## src/rtl/vga_rect_fill_pkg.sv

```systemverilog
// rtl/vga_rect_fill_pkg.sv - shared vga resolution, address/pixel widths and fill FSM encoding
package vga_rect_fill_pkg;

    localparam int H_RES_DEF = 640;
    localparam int V_RES_DEF = 480;

    localparam int HW = 10;
    localparam int VW = 9;
    localparam int PW = 24;

    typedef logic [HW-1:0] haddr_t;
    typedef logic [VW-1:0] vaddr_t;
    typedef logic [PW-1:0] pixel_t;

    // One extra bit so that x0 + w and y0 + h cannot wrap before clipping.
    typedef logic [HW:0] hsum_t;
    typedef logic [VW:0] vsum_t;

    typedef enum logic [1:0] {
        ST_IDLE = 2'd0,
        ST_FILL = 2'd1,
        ST_DONE = 2'd2
    } fill_state_t;

endpackage

```

## src/rtl/vga_rect_fill.sv

```systemverilog
// rtl/vga_rect_fill.sv - solid rectangle fill engine writing clipped pixels into VRAM
module vga_rect_fill
    import vga_rect_fill_pkg::*;
#(
    parameter int H_RES = H_RES_DEF,
    parameter int V_RES = V_RES_DEF
) (
    input  logic          i_clk,
    input  logic          i_rst,
    input  logic          i_start,
    input  logic [9:0]    i_x0,
    input  logic [8:0]    i_y0,
    input  logic [9:0]    i_w,
    input  logic [8:0]    i_h,
    input  logic [23:0]   i_color,
    input  logic          i_wready,
    output logic          o_we,
    output logic [9:0]    o_waddr_h,
    output logic [8:0]    o_waddr_v,
    output logic [23:0]   o_wdata,
    output logic          o_busy,
    output logic          o_done
);

    localparam hsum_t H_LIM = hsum_t'(H_RES);
    localparam vsum_t V_LIM = vsum_t'(V_RES);

    fill_state_t state_q, state_d;
    haddr_t      x0_q, x0_d;
    haddr_t      x_q, x_d;
    vaddr_t      y_q, y_d;
    haddr_t      x_end_q, x_end_d;
    vaddr_t      y_end_q, y_end_d;
    pixel_t      color_q, color_d;

    hsum_t x_sum, x_clip, x_last;
    vsum_t y_sum, y_clip, y_last;
    logic  empty_rect;

    // Clip the far corner of the requested rectangle to the visible area.
    always_comb begin
        x_sum      = {1'b0, i_x0} + {1'b0, i_w};
        y_sum      = {1'b0, i_y0} + {1'b0, i_h};
        x_clip     = (x_sum > H_LIM) ? H_LIM : x_sum;
        y_clip     = (y_sum > V_LIM) ? V_LIM : y_sum;
        x_last     = x_clip - hsum_t'(1);
        y_last     = y_clip - vsum_t'(1);
        empty_rect = (i_w == '0) || (i_h == '0) ||
                     ({1'b0, i_x0} >= H_LIM) || ({1'b0, i_y0} >= V_LIM);
    end

    // Next-state logic: latch the job on start, then walk the cursor row-major.
    always_comb begin
        state_d = state_q;
        x0_d    = x0_q;
        x_d     = x_q;
        y_d     = y_q;
        x_end_d = x_end_q;
        y_end_d = y_end_q;
        color_d = color_q;
        case (state_q)
            ST_IDLE: begin
                if (i_start) begin
                    x0_d    = i_x0;
                    x_d     = i_x0;
                    y_d     = i_y0;
                    color_d = i_color;
                    x_end_d = x_last[HW-1:0];
                    y_end_d = y_last[VW-1:0];
                    state_d = empty_rect ? ST_DONE : ST_FILL;
                end
            end
            ST_FILL: begin
                // A stalled write keeps the cursor, so the address stays put.
                if (i_wready) begin
                    if (x_q < x_end_q) begin
                        x_d = x_q + haddr_t'(1);
                    end else if (y_q < y_end_q) begin
                        x_d = x0_q;
                        y_d = y_q + vaddr_t'(1);
                    end else begin
                        state_d = ST_DONE;
                    end
                end
            end
            ST_DONE: begin
                state_d = ST_IDLE;
            end
            default: begin
                state_d = ST_IDLE;
            end
        endcase
    end

    // State and job registers; reset clears everything so nothing is written afterwards.
    always_ff @(posedge i_clk or posedge i_rst) begin
        if (i_rst) begin
            state_q <= ST_IDLE;
            x0_q    <= '0;
            x_q     <= '0;
            y_q     <= '0;
            x_end_q <= '0;
            y_end_q <= '0;
            color_q <= '0;
        end else begin
            state_q <= state_d;
            x0_q    <= x0_d;
            x_q     <= x_d;
            y_q     <= y_d;
            x_end_q <= x_end_d;
            y_end_q <= y_end_d;
            color_q <= color_d;
        end
    end

    assign o_we      = (state_q == ST_FILL);
    assign o_waddr_h = x_q;
    assign o_waddr_v = y_q;
    assign o_wdata   = color_q;
    assign o_busy    = (state_q != ST_IDLE);
    assign o_done    = (state_q == ST_DONE);

endmodule

```

## config.mk

```make
export PLATFORM = asap7
export DESIGN_NAME = vga_rect_fill
export DESIGN_NICKNAME = d
export VERILOG_FILES = /design/src/rtl/vga_rect_fill_pkg.sv /design/src/rtl/vga_rect_fill.sv
export SDC_FILE = /design/constraint.sdc
export NUM_CORES = 1
export LEC_CHECK = 0
export BUFFER_PORTS_ARGS = -buffer_cell BUFx2_ASAP7_75t_R
export CORE_MARGIN = 1
export CORE_UTILIZATION = 62
export CORNER = BC
export DETAILED_ROUTE_END_ITERATION = 10
export GPL_ROUTABILITY_DRIVEN = 0
export MAX_ROUTING_LAYER = M5
export PLACE_DENSITY = 0.94
export SYNTH_ARGS = -nofsm -noshare
export SYNTH_HDL_FRONTEND = slang
export SYNTH_SLANG_ARGS = --single-unit
```

## constraint.sdc

```tcl
# times in ps, capacitances in fF
create_clock -name i_clk -period 443 [get_ports i_clk]
set_input_delay 66.45 -clock i_clk [delete_from_list [all_inputs] [get_ports i_clk]]
set_output_delay 66.45 -clock i_clk [all_outputs]
set_load 2 [all_outputs]
```

# Yosys cells after proc, flatten, opt, wreduce, memory -nomap -nowiden
# Index checks and enable logic that the tools add are counted.
[word_totals] mem_bits_rw=0 romBits=0 ff_bits=74 memories=0 latchBits=0
[classes] n_mux=18 n_addsub=6 eq_ne=8 div=0 multipliers=0 order_cmp=6 n_reduce_logical=12 shift=0 bitwise=0
[ops] op="$mux 10" count=5
[ops] op="$mux 9" count=5
[ops] op="$pmux 10 s2" count=1
[ops] op="$pmux 9 s2" count=1
[ops] op="$add 10x10->11" count=1
[ops] op="$gt 11x10->1 const B" count=1
[ops] op="$add 10x1->10 const B" count=1
[ops] op="$add 9x9->10" count=1
[ops] op="$ge 10x10->1 const B" count=1
[ops] op="$gt 10x9->1 const B" count=1
[ops] op="$logic_not 10->1" count=1
[ops] op="$lt 10x10->1" count=1
[ops] op="$mux 2" count=5
[ops] op="$sub 10x1->10 const B" count=1
[ops] op="$add 9x1->9 const B" count=1
[ops] op="$ge 9x9->1 const B" count=1
[ops] op="$logic_not 9->1" count=1
[ops] op="$lt 9x9->1" count=1
[ops] op="$sub 9x1->9 const B" count=1
[ops] op="$ne 2x2->1 const B" count=4
[ops] op="$reduce_and 4->1" count=2
[ops] op="$reduce_and 5->1" count=1
[ops] op="$pmux 2 s2" count=1
[ops] op="$reduce_bool 2->1" count=2
[ops] op="7 further kinds" count=9

# Depth between registers and ports, before layout
# Gate-level depths: netlist of the first run.
[logic_depth] depth_word=7 depth_mapped=12 ltp_nobuf=11

# Worst setup path after synthesis of the first run
# No wires, ideal clock.
[synth_timing] kind="input to register" from="in i_y0[0]" to="reg y_end_q[5]" setup_ps=15.4 cell_stages=12 path_slack_ps=135.2 t_arrival_ps=292.4 cell_sequence="AND2x2 FAx1 INVx1 OA22x2 AO221x1 OA211x2 MAJx2 MAJx2 OA22x2 OA211x2 BUFx6f AOI211x1"
[synth_via] elab_chain_len=4
[synth_rtl] element="start, declared" line="vga_rect_fill.sv:12" rtl="input logic [8:0] i_y0,"
[synth_rtl] element="$add 9x9->10 (*)" line="vga_rect_fill.sv:43" rtl="y_sum = {1'b0, i_y0} + {1'b0, i_h};"
[synth_rtl] element="$gt 10x9->1" line="vga_rect_fill.sv:45" rtl="y_clip = (y_sum > V_LIM) ? V_LIM : y_sum;"
[synth_rtl] element="$mux 9 (*)" line="vga_rect_fill.sv:45"
[synth_rtl] element="$sub 9x1->9 (*)" line="vga_rect_fill.sv:47" rtl="y_last = y_clip - vsum_t'(1);"
[synth_rtl] element="end signal, assigned" line="vga_rect_fill.sv:111" rtl="y_end_q <= y_end_d;"
[synth_rtl] element="end, declared" line="vga_rect_fill.sv:33" rtl="vaddr_t y_end_q, y_end_d;"
# Every way passes the cells marked *; elsewhere a longest branch is shown, timed or not.
# A chain may end at the register's enable or synchronous reset.

# Worst setup path after layout of the first run
[layout_timing] from="reg x_q[3] (netlist: o_waddr_h[3])" to="reg x_q[0] (netlist: o_waddr_h[0])"
[layout_via] elab_chain_len=4
[layout_rtl] element="start, declared" line="vga_rect_fill.sv:30" rtl="haddr_t x_q, x_d;"
[layout_rtl] element="start signal, assigned" line="vga_rect_fill.sv:100" rtl="x_q <= '0;"
[layout_rtl] element="start signal, assigned" line="vga_rect_fill.sv:108" rtl="x_q <= x_d;"
[layout_rtl] element="$lt 10x10->1 (*)" line="vga_rect_fill.sv:76" rtl="if (x_q < x_end_q) begin"
[layout_rtl] element="$mux 10" line="vga_rect_fill.sv:76"
[layout_rtl] element="$mux 10" line="vga_rect_fill.sv:75" rtl="if (i_wready) begin"
[layout_rtl] element="$pmux 10 s2" line="vga_rect_fill.sv:61" rtl="case (state_q)"
# Every way passes the cells marked *; elsewhere a longest branch is shown, timed or not. The select of a mux whose other input is x is not followed.

==> flow_summary.json, run 1 <==
{
  "ys_types": 44,
  "synth_adder_area_share_pct": 2.27,
  "ys.flop_type": "DFFASRHQNx1",
  "leakagePower_nw": 52.8,
  "drc_errors": 0,
  "synth_xor_xnor_area_share_pct": 9.26,
  "placed_cells": 833,
  "worst-path-buf-inv": 1,
  "dieArea_um2": 182,
  "clock-sinks": 74,
  "grt_busiest_layer": "M2",
  "start_util_pct": 62.9,
  "use_m2_pct": 25.3,
  "min_period_ps": 335,
  "routed_wl_mm": 1.67,
  "port_buffers": 111,
  "cts.clk_slew.worst_paths_ps": 19,
  "finalSetupTns_ps": 0,
  "outcome": "finished, final reports clean",
  "async_flop_share_pct": 100,
  "synthSimpleGateAreaFrac_pct": 19.1,
  "skew_ps": 3.87,
  "ctsHoldBuffers": 0,
  "area_delta_synth_final_pct": 16.7,
  "max_stage_delay_ps": 60,
  "crit_slowest_cell": "AO21x1",
  "ant_nets": 0,
  "grt_pass1_vias": 5948,
  "cp-start-kind": "flop",
  "slew_headroom_pct": 22.6,
  "cts_buffers": 9,
  "hold_viol_final": 0,
  "fin_crit_sh_pct": 75.5,
  "wire_per_inst_um": 1.96,
  "maxCapViolCount": 0,
  "synth_comb_area_leader": "compound AO/OA/AOI/OAI gates",
  "clockRootBuffer": "BUFx4",
  "grt_overflow": 0,
  "die_h_um": 13.5,
  "cts_tree": "done",
  "wl_m2_um": 562,
  "htree_levels": 3,
  "drtIter0Drc": 150,
  "end_kind": "flop",
  "grt_util_m3_pct": 24.4,
  "powerDensity_nw_per_um2": 19300,
  "rows": 42,
  "grt.total_usage_pct": 15.0,
  "netlist_area_um2": 81.7,
  "insertion_delay_ps": 48,
  "wl_m4_um": 180,
  "drive_above_1_share_pct": 46.1,
  "yosysSeqAreaShare_pct": 34.3,
  "vias": 6123,
  "syn_inst": 590,
  "grt_max_degree": 75,
  "nets": 828,
  "setup-violations-final": 0,
  "grt_pass1_wl_mm": 2.72,
  "synth-compound-area-share_pct": 28.4,
  "dr.pass1.iters": 4,
  "total_power_w": 0.00184,
  "post-cts-setup-buffer-count": 0,
  "fillers": 660,
  "vdd_drop_max_mv": 6.89,
  "rsz0062_at_grt": "false",
  "cp_max_fo": 20,
  "final_cell_mix": "BUFx2 (112), DFFASRHQNx1 (74), TIEHIx1 (74)",
  "slew_violations": 0,
  "top_level_ports": 112,
  "cp_common_cell": "OA211x2",
  "stdcell_count": 849,
  "arrival_ps": 370,
  "synth_seq_cells": 74,
  "fmax_mhz": 2990,
  "diodes": 0,
  "cp_cell_sequence": "INVx2 -> OA211x2 -> OA22x2 -> OR4x1 -> OA211x2 -> AO21x1 -> OA211x2 -> NAND2x1",
  "final_common_cell": "BUFx2",
  "setup.worst_path.class": "flop to flop",
  "core_area_um2": 130,
  "route.m3.wl_um": 849,
  "clock_path_buffers": 2,
  "hp-class": "input pin to flop",
  "worst_pin_slew_ps": 248,
  "cts_resized": 0,
  "viasPerCell": 7.21,
  "avgSynthCellArea_um2": 0.138,
  "ys_warn_count": 1,
  "grtUsagem4_pct": 2.61,
  "die-width_um": 13.5,
  "dp_hpwl_mm": 1.28,
  "crit_family": "compound AO/OA/AOI/OAI gates",
  "crit_required_ps": 478
}
[cells by family (layout without fill, tap and decap cells)]
family	Yosys count	in the layout
buffers and inverters	98	200
AND/OR/NAND/NOR	170	170
adder cells (fa/ha/maj)	13	13
other	1	74
flip-flops	74	74
AO/OA/AOI/OAI	187	187
XOR/XNOR	47	47
[layer usage]
metal / share of wire [%] / vias up
M7: 0 / -
M4: 11 / 84
M1: - / 2308
M6: 0 / 0
M3: 51 / 395
M2: 34 / 3336
M5: 4.4 / 0
[through the flow]
stage          utilization, %  hold slack (ps)  instance area, µm²  setup slack (ps)
6_report                 73.5             31.5                95.4               108
5_1_grt                  73.5             27.8                95.4               101
4_1_cts                  73.5             31.1                95.4               115
3_5_place_dp             72.0             40.4                93.5               111
3_3_place_gp             72.0             39.5                93.5               116
2_1_floorplan               -             38.0                84.9               135
[Yosys cell counts (4+ instances only)]
cell type | n | area, µm²
XOR2x2 | 14 | 2.25
BUFx2 | 21 | 1.53
INVx1 | 63 | 2.76
MAJx2 | 11 | 1.44
AO22x1 | 10 | 1.31
AOI22x1 | 16 | 2.33
XNOR2x2 | 31 | 4.97
AOI211x1 | 6 | 1.05
AND4x1 | 6 | 0.612
DFFASRHQNx1 | 74 | 28.1
BUFx3 | 6 | 0.525
NOR2x1 | 10 | 0.875
OAI21x1 | 15 | 1.75
OR3x1 | 27 | 2.36
INVx2 | 7 | 0.408
AND2x2 | 24 | 2.10
OR4x1 | 7 | 0.714
AND3x1 | 16 | 1.40
AO21x1 | 34 | 2.97
OAI22x1 | 6 | 0.875
OA211x2 | 16 | 1.87
NAND3x1 | 4 | 0.642
OA31x2 | 7 | 1.53
AO221x1 | 5 | 0.729
OA22x2 | 5 | 0.729
OA21x2 | 50 | 5.10
AOI21x1 | 5 | 0.583
OR2x2 | 46 | 4.02
NAND2x1 | 26 | 2.27
[power by group]
group	internal, W	leakage [nW]	switching [W]
clock network	0.0000953	1.50	0.0000887
logic	0.000552	42.2	0.000534
registers	0.000448	9.05	0.000123
[sequential cells by signal, summed over array words and instances (netlist names)]
register   cells
y_end_q        9
o_waddr_h     10
x0_q          10
o_wdata       24
x_end_q       10
state_q        2
o_waddr_v      9
[final timing paths]
path	from	end	slack, ps	cells past startpoint
setup reg to reg	o_waddr_h[3]	o_waddr_h[0]	108	8
hold reg to reg	x_end_q[8]	x_end_q[8]	41	1
min in group asynchronous	i_rst	o_wdata[13]	70	2
hold / removal	i_color[17]	o_wdata[17]	32	2
setup / recovery	o_waddr_h[3]	o_waddr_h[0]	108	8
max in group asynchronous	i_rst	o_waddr_v[0]	320	2
[final cells by class]
cell class                 instances  area [µm²]  area share [%]
multi-input combinational        417        48.2            50.6
sequential                        74        28.1            29.4
timing repair buffer             114        8.35            8.76
tie                               74        3.24            3.39
inverter                          70        3.18            3.33
tap                               84        2.45            2.57
clock buffer                      13        1.63            1.71
clock inverter                     3       0.233           0.245
(Power assumes the default switching activity.)
==> run 2, diff against run 1 <==
ABC_AREA = 1   (was unset)
CORE_UTILIZATION = 58   (was 62)
PLACE_DENSITY = 0.89   (was 0.94)
clock period = 330 ps   (was 443 ps; I/O delays follow)
==> flow_summary.json, run 2 <==
{
  "dp_hpwl_mm": 1.29,
  "swShare_pct": 43.2,
  "min_period_ps": 270,
  "p_int_w": 0.00141,
  "synth_xor_xnor_area_share_pct": 9.71,
  "end_kind": "flop",
  "synth_top_area_share_pct": 31.8,
  "p_sw_w": 0.00107,
  "min-delay-start": "i_color[12]",
  "cp_cell_sequence": "BUFx2 -> NAND2x1 -> INVx1 -> FAx1 -> INVx1 -> XOR2x2 -> AND2x2 -> OAI21x1 -> NOR2x2 -> NAND2x2 -> NOR2x1 -> NAND2x1 -> AOI21x1 -> AO22x2",
  "cts_buffers": 9,
  "maxCapViolCount": 0,
  "seqCellArea_um2": 28.1,
  "grt.total_usage_pct": 12.6,
  "async_flop_share_pct": 100,
  "area_delta_synth_final_pct": 17.2,
  "crit_required_ps": 363,
  "vias": 6186,
  "crit_slowest_cell": "AOI21x1",
  "synth_area_leader_cell": "DFFASRHQNx1",
  "dr.pass1.iters": 4,
  "viasPerCell": 6.36,
  "dieArea_um2": 205,
  "power.share.combinational_pct": 59.6,
  "core_area_um2": 149,
  "synth_common_cells": "NOR2x1 (104), INVx1 (103), DFFASRHQNx1 (74), NAND2x1 (68), OAI21x1 (57)",
  "finalSetupTns_ps": 0,
  "rows": 45,
  "p_clk_share_pct": 10.8,
  "start_util_pct": 59.2,
  "final_cell_area_um2": 103,
  "clock_path_buffers": 2,
  "die-width_um": 14.3,
  "clockRootBuffer": "BUFx4",
  "synth_most_common_cell": "NOR2x1",
  "yosysSeqAreaShare_pct": 31.8,
  "skew_ps": 3.35,
  "ys_top_cells_by_area": "DFFASRHQNx1 (32%), NOR2x1 (10%), OAI21x1 (7.5%), XOR2x2 (7.3%), NAND2x1 (6.8%)",
  "synthSimpleGateAreaFrac_pct": 24.9,
  "top_level_ports": 112,
  "clock-sinks": 74,
  "cts_tree": "done",
  "netlist_area_um2": 88.1,
  "grt_pass1_wl_mm": 2.65,
  "drive_above_1_share_pct": 29.3,
  "vdd_drop_max_mv": 5.40,
  "ys_warn_count": 1,
  "dpl-instance-area_um2": 101,
  "final_common_cell": "BUFx2",
  "synth_seq_cells": 74,
  "ant_nets": 0,
  "ff2ff_path_depth": 4,
  "routed_wl_mm": 1.57,
  "largest_reg_flops": 24,
  "synth_adder_area_share_pct": 1.51,
  "setup.worst_path.class": "input pin to flop",
  "syn_inst": 695,
  "fillers": 854,
  "outcome": "finished, final reports clean",
  "post-cts-setup-buffer-count": 0,
  "holdPathEnd": "o_wdata[12]",
  "arrival_ps": 304,
  "reg2reg_slack_ps": 66,
  "rsz0062_at_grt": "false",
  "ctsHoldBuffers": 0,
  "ys_types": 36,
  "p_seq_share_pct": 29.6,
  "port_buffers": 111,
  "final_cell_mix": "BUFx2 (112), NOR2x1 (104), INVx1 (102)",
  "powerDensity_nw_per_um2": 24000,
  "fmax_mhz": 3700,
  "slew_headroom_pct": 57.4,
  "grt_overflow": 0,
  "holdPathStages": 2,
  "cts_resized": 0,
  "cp_max_fo": 9,
  "htree_levels": 3,
  "cts.clk_slew.worst_paths_ps": 17,
  "worst_pin_slew_ps": 136,
  "insertion_delay_ps": 48,
  "multi_input_area_um2": 53.5,
  "drtIter0Drc": 86,
  "avgSynthCellArea_um2": 0.127,
  "diodes": 0,
  "cp-start-kind": "input pin",
  "die_h_um": 14.3,
  "hp-class": "input pin to flop",
  "drc_errors": 0,
  "hold-worst-slack_ps": 14.0,
  "max_stage_delay_ps": 36,
  "wire_per_inst_um": 1.62,
  "grt_max_degree": 56,
  "slew_violations": 0,
  "leakagePower_nw": 55.8,
  "fin_crit_sh_pct": 81.9,
  "synth-compound-area-share_pct": 24.6,
  "r2r_start": "state_q[0]",
  "hold_viol_final": 0,
  "grt_pass1_vias": 5738,
  "nets": 945,
  "synth_comb_area_leader": "simple AND/OR/NAND/NOR gates",
  "setup-violations-final": 0,
  "ys.flop_type": "DFFASRHQNx1",
  "worstReg2RegEnd": "x_end_q[7]"
}
run 2: cell count changes after synthesis, moves of 16 or more:
| cell | previous run | this run |
|---|---|---|
| OR2x2 | 46 | 5 |
| NOR2x1 | 10 | 104 |
| XOR2x2 | 14 | 40 |
| AOI21x1 | 5 | 37 |
| OAI21x1 | 15 | 57 |
| OA21x2 | 50 | 12 |
| XNOR2x2 | 31 | 9 |
| AO21x1 | 34 | 55 |
| NAND2x1 | 26 | 68 |
| INVx1 | 63 | 103 |
| OA211x2 | 16 | 0 |
| OR3x1 | 27 | 0 |
run 2: final cells by class:
| class | count | share of cell area [%] |
|---|---|---|
| multi-input combinational | 490 | 51.8 |
| sequential | 74 | 27.2 |
| timing repair buffer | 119 | 8.63 |
| inverter | 109 | 4.74 |
| tie | 74 | 3.13 |
| tap | 90 | 2.54 |
| clock buffer | 14 | 1.81 |
| clock inverter | 2 | 0.169 |
run 2: logic make-up after synthesis:
family                   after synthesis
other                                  1
flip-flops                            74
buffers and inverters                130
AND/OR/NAND/NOR                      235
adder cells (fa/ha/maj)                9
XOR/XNOR                              53
AO/OA/AOI/OAI                        193
run 2: worst max path at each step:
stage	start	cells after the start	slack (ps)	end
final	i_x0[0]	14	60	x_end_q[7]
after global routing	i_x0[0]	14	47	x_end_q[7]
after CTS	i_x0[0]	14	60	x_end_q[7]
after detailed placement	i_x0[0]	14	11	x_end_q[7]
after global placement	i_x0[0]	14	16	x_end_q[7]
after floorplan	i_x0[0]	13	46	x_end_q[7]
run 2: worst max-delay path: cells and delay by family:
| family | cells | cell delay, ps |
|---|---|---|
| and+or+nand+nor | 6 | 75 |
| buffers and inverters | 3 | 45 |
| xor gates and xnor gates | 1 | 30 |
| AOI/OAI and AO/OA | 3 | 73 |
| adders and majority gates | 1 | 28 |
run 2: power by group through the flow:
stage | Clock, W | Sequential, W | Combinational, W
after floorplan | 0 | 0.000726 | 0.00127
after CTS | 0.000270 | 0.000733 | 0.00148
final | 0.000268 | 0.000733 | 0.00148
after detailed placement | 0 | 0.000740 | 0.00148
after global routing | 0.000279 | 0.000743 | 0.00155
after global placement | 0 | 0.000737 | 0.00146
run 2: per-stage QoR:
step	utilization [%]	power (W)	instances	worst slack, ps
floorplan	-	0.00200	768	45.8
global placement	68.0	0.00220	956	16.4
detailed placement	68.0	0.00222	956	11.5
CTS	69.3	0.00248	972	60.2
global route	69.3	0.00257	972	46.5
finish	69.3	0.00248	972	59.6
run 2: layer usage:
metal	wire length [µm]	track usage (%)	up-vias
M7	0	-	-
M6	0	-	0
M5	66	3.55	0
M4	154	1.82	72
M3	742	18.6	316
M2	607	23.3	3300
M1	-	-	2498
==> run 3, diff against run 2 <==
ABC_AREA = 0   (was 1)
clock period = 260 ps   (was 330 ps; I/O delays follow)
==> flow_summary.json, run 3 (same netlist as run 1, synthesis figures left out) <==
{
  "path_depth": 10,
  "dpl-instance-area_um2": 101,
  "drtIter0Drc": 131,
  "setup_slack_ps": 3.51,
  "powerDensity_nw_per_um2": 33200,
  "clock-sinks": 74,
  "htree_levels": 3,
  "grt_max_degree": 46,
  "nets": 905,
  "hp-class": "input pin to flop",
  "core_area_um2": 137,
  "cp_max_fo": 7,
  "final_cell_mix": "BUFx2 (113), DFFASRHQNx1 (74), TIEHIx1 (74)",
  "setup.worst_path.class": "flop to flop",
  "vdd_drop_max_mv": 11.8,
  "cp_common_cell": "AO21x1",
  "power.share.combinational_pct": 63.9,
  "worst-path-buf-inv": 2,
  "worst_pin_slew_ps": 100,
  "die-width_um": 13.9,
  "ff2ff_path_depth": 10,
  "largest_reg_flops": 24,
  "outcome": "finished, final reports clean",
  "p_clk_share_pct": 9.0,
  "diodes": 0,
  "min_period_ps": 256,
  "grt_pass1_vias": 6115,
  "leakagePower_nw": 59.9,
  "ant_nets": 0,
  "fin_crit_sh_pct": 98.6,
  "final_cell_area_um2": 103,
  "grt_overflow": 0,
  "drive_above_1_share_pct": 51.5,
  "holdPathStages": 2,
  "ctsHoldBuffers": 0,
  "cp_cell_sequence": "INVx2 -> OA211x2 -> AO21x1 -> AO21x1 -> OA31x2 -> OA211x2 -> AO21x1 -> BUFx3 -> NAND2x1 -> OA31x2",
  "wire_per_inst_um": 1.90,
  "dr.pass1.iters": 4,
  "fillers": 687,
  "die_h_um": 13.9,
  "insertion_delay_ps": 47,
  "setup-violations-final": 0,
  "routed_wl_mm": 1.76,
  "rows": 43,
  "slew_headroom_pct": 68.7,
  "skew_ps": 2.95,
  "grt.total_usage_pct": 14.6,
  "cts_tree": "done",
  "hold_viol_final": 0,
  "swShare_pct": 39.1,
  "fmax_mhz": 3900,
  "arrival_ps": 290,
  "port_buffers": 111,
  "p_sw_w": 0.00134,
  "drc_errors": 0,
  "dp_hpwl_mm": 1.41,
  "route.m3.wl_um": 890,
  "grt_pass1_wl_mm": 2.85,
  "r2r_start": "o_waddr_h[8]",
  "end_kind": "flop",
  "multi_input_area_um2": 48.6,
  "p_seq_share_pct": 27.1,
  "holdPathEnd": "o_wdata[18]",
  "area_delta_synth_final_pct": 26.2,
  "max_stage_delay_ps": 50,
  "crit_family": "compound AO/OA/AOI/OAI gates",
  "vias": 6411,
  "wl_m4_um": 208,
  "clock_path_buffers": 2,
  "final_common_cell": "BUFx2",
  "dieArea_um2": 192,
  "start_util_pct": 59.5,
  "wl_m2_um": 591,
  "min-delay-start": "i_color[18]",
  "maxCapViolCount": 0,
  "clockRootBuffer": "BUFx4",
  "viasPerCell": 6.92,
  "top_level_ports": 112,
  "seqCellArea_um2": 28.1,
  "slew_violations": 0,
  "cts.clk_slew.worst_paths_ps": 17,
  "finalSetupTns_ps": 0,
  "cts_buffers": 9,
  "rsz0062_at_grt": "true",
  "reg2reg_slack_ps": 4,
  "crit_required_ps": 294,
  "total_power_w": 0.00342,
  "crit_slowest_cell": "DFFASRHQNx1",
  "dp_slack_ps": -33.3,
  "worstReg2RegEnd": "o_waddr_h[2]",
  "hold-worst-slack_ps": 4.59,
  "p_int_w": 0.00208,
  "cp-start-kind": "flop"
}
## run 3: cell types whose count changed in the layout (fill, tap and decap cells not counted), moves of 26 or more
cell / change
AOI21x1: -32
BUFx3: +60
INVx1: -42
NAND2x1: -43
NOR2x1: -94
OA21x2: +38
OAI21x1: -42
OR2x2: +41
OR3x1: +26
XOR2x2: -26
## run 3: layer usage
| layer | track usage (%) | up-vias | part of all wire, % |
|---|---|---|---|
| M5 | 3.27 | 0 | 3.8 |
| M6 | - | 0 | 0 |
| M4 | 2.46 | 80 | 12 |
| M7 | - | - | 0 |
| M3 | 23.8 | 461 | 51 |
| M2 | 24.9 | 3404 | 34 |
| M1 | - | 2466 | - |
## run 3: worst max-delay path by stage
| stage | startpoint | to | slack (ps) |
|---|---|---|---|
| 2_1_floorplan | i_y0[0] | y_end_q[5] | -17 |
| 5_1_grt | o_waddr_h[0] | o_waddr_h[2] | -2 |
| 4_1_cts | o_waddr_h[8] | o_waddr_h[2] | 1 |
| 6_report | o_waddr_h[8] | o_waddr_h[2] | 4 |
| 3_5_place_dp | i_y0[0] | y_end_q[3] | -33 |
| 3_3_place_gp | i_y0[0] | y_end_q[3] | -27 |
## run 3: what timing repair did
item	in CTS	in global routing
setup buffers	0	4
setup endpoints to repair	1	9
resized for setup	1	2
cloned	1	0
pin swaps	1	4
## run 3: per-stage QoR
stage	instances	utilization [%]
after floorplan	663	-
after global placement	907	73.3
after detailed placement	907	73.3
after CTS	923	74.7
after global routing	927	75.1
final	927	75.1
## run 3: cell type report
class	count	area share (%)
clock inverter	1	0.0707
clock buffer	14	1.65
multi-input combinational	418	47.1
tap	86	2.43
sequential	74	27.2
inverter	70	3.11
tie	74	3.14
timing repair buffer	190	15.3
## run 3: power groups by stage
stage	logic, W	registers, W	clock network (W)
after floorplan	0.00162	0.000944	0
after global placement	0.00209	0.000930	0
after detailed placement	0.00213	0.000933	0
after CTS	0.00214	0.000923	0.000307
after global routing	0.00227	0.000937	0.000320
final	0.00219	0.000926	0.000307
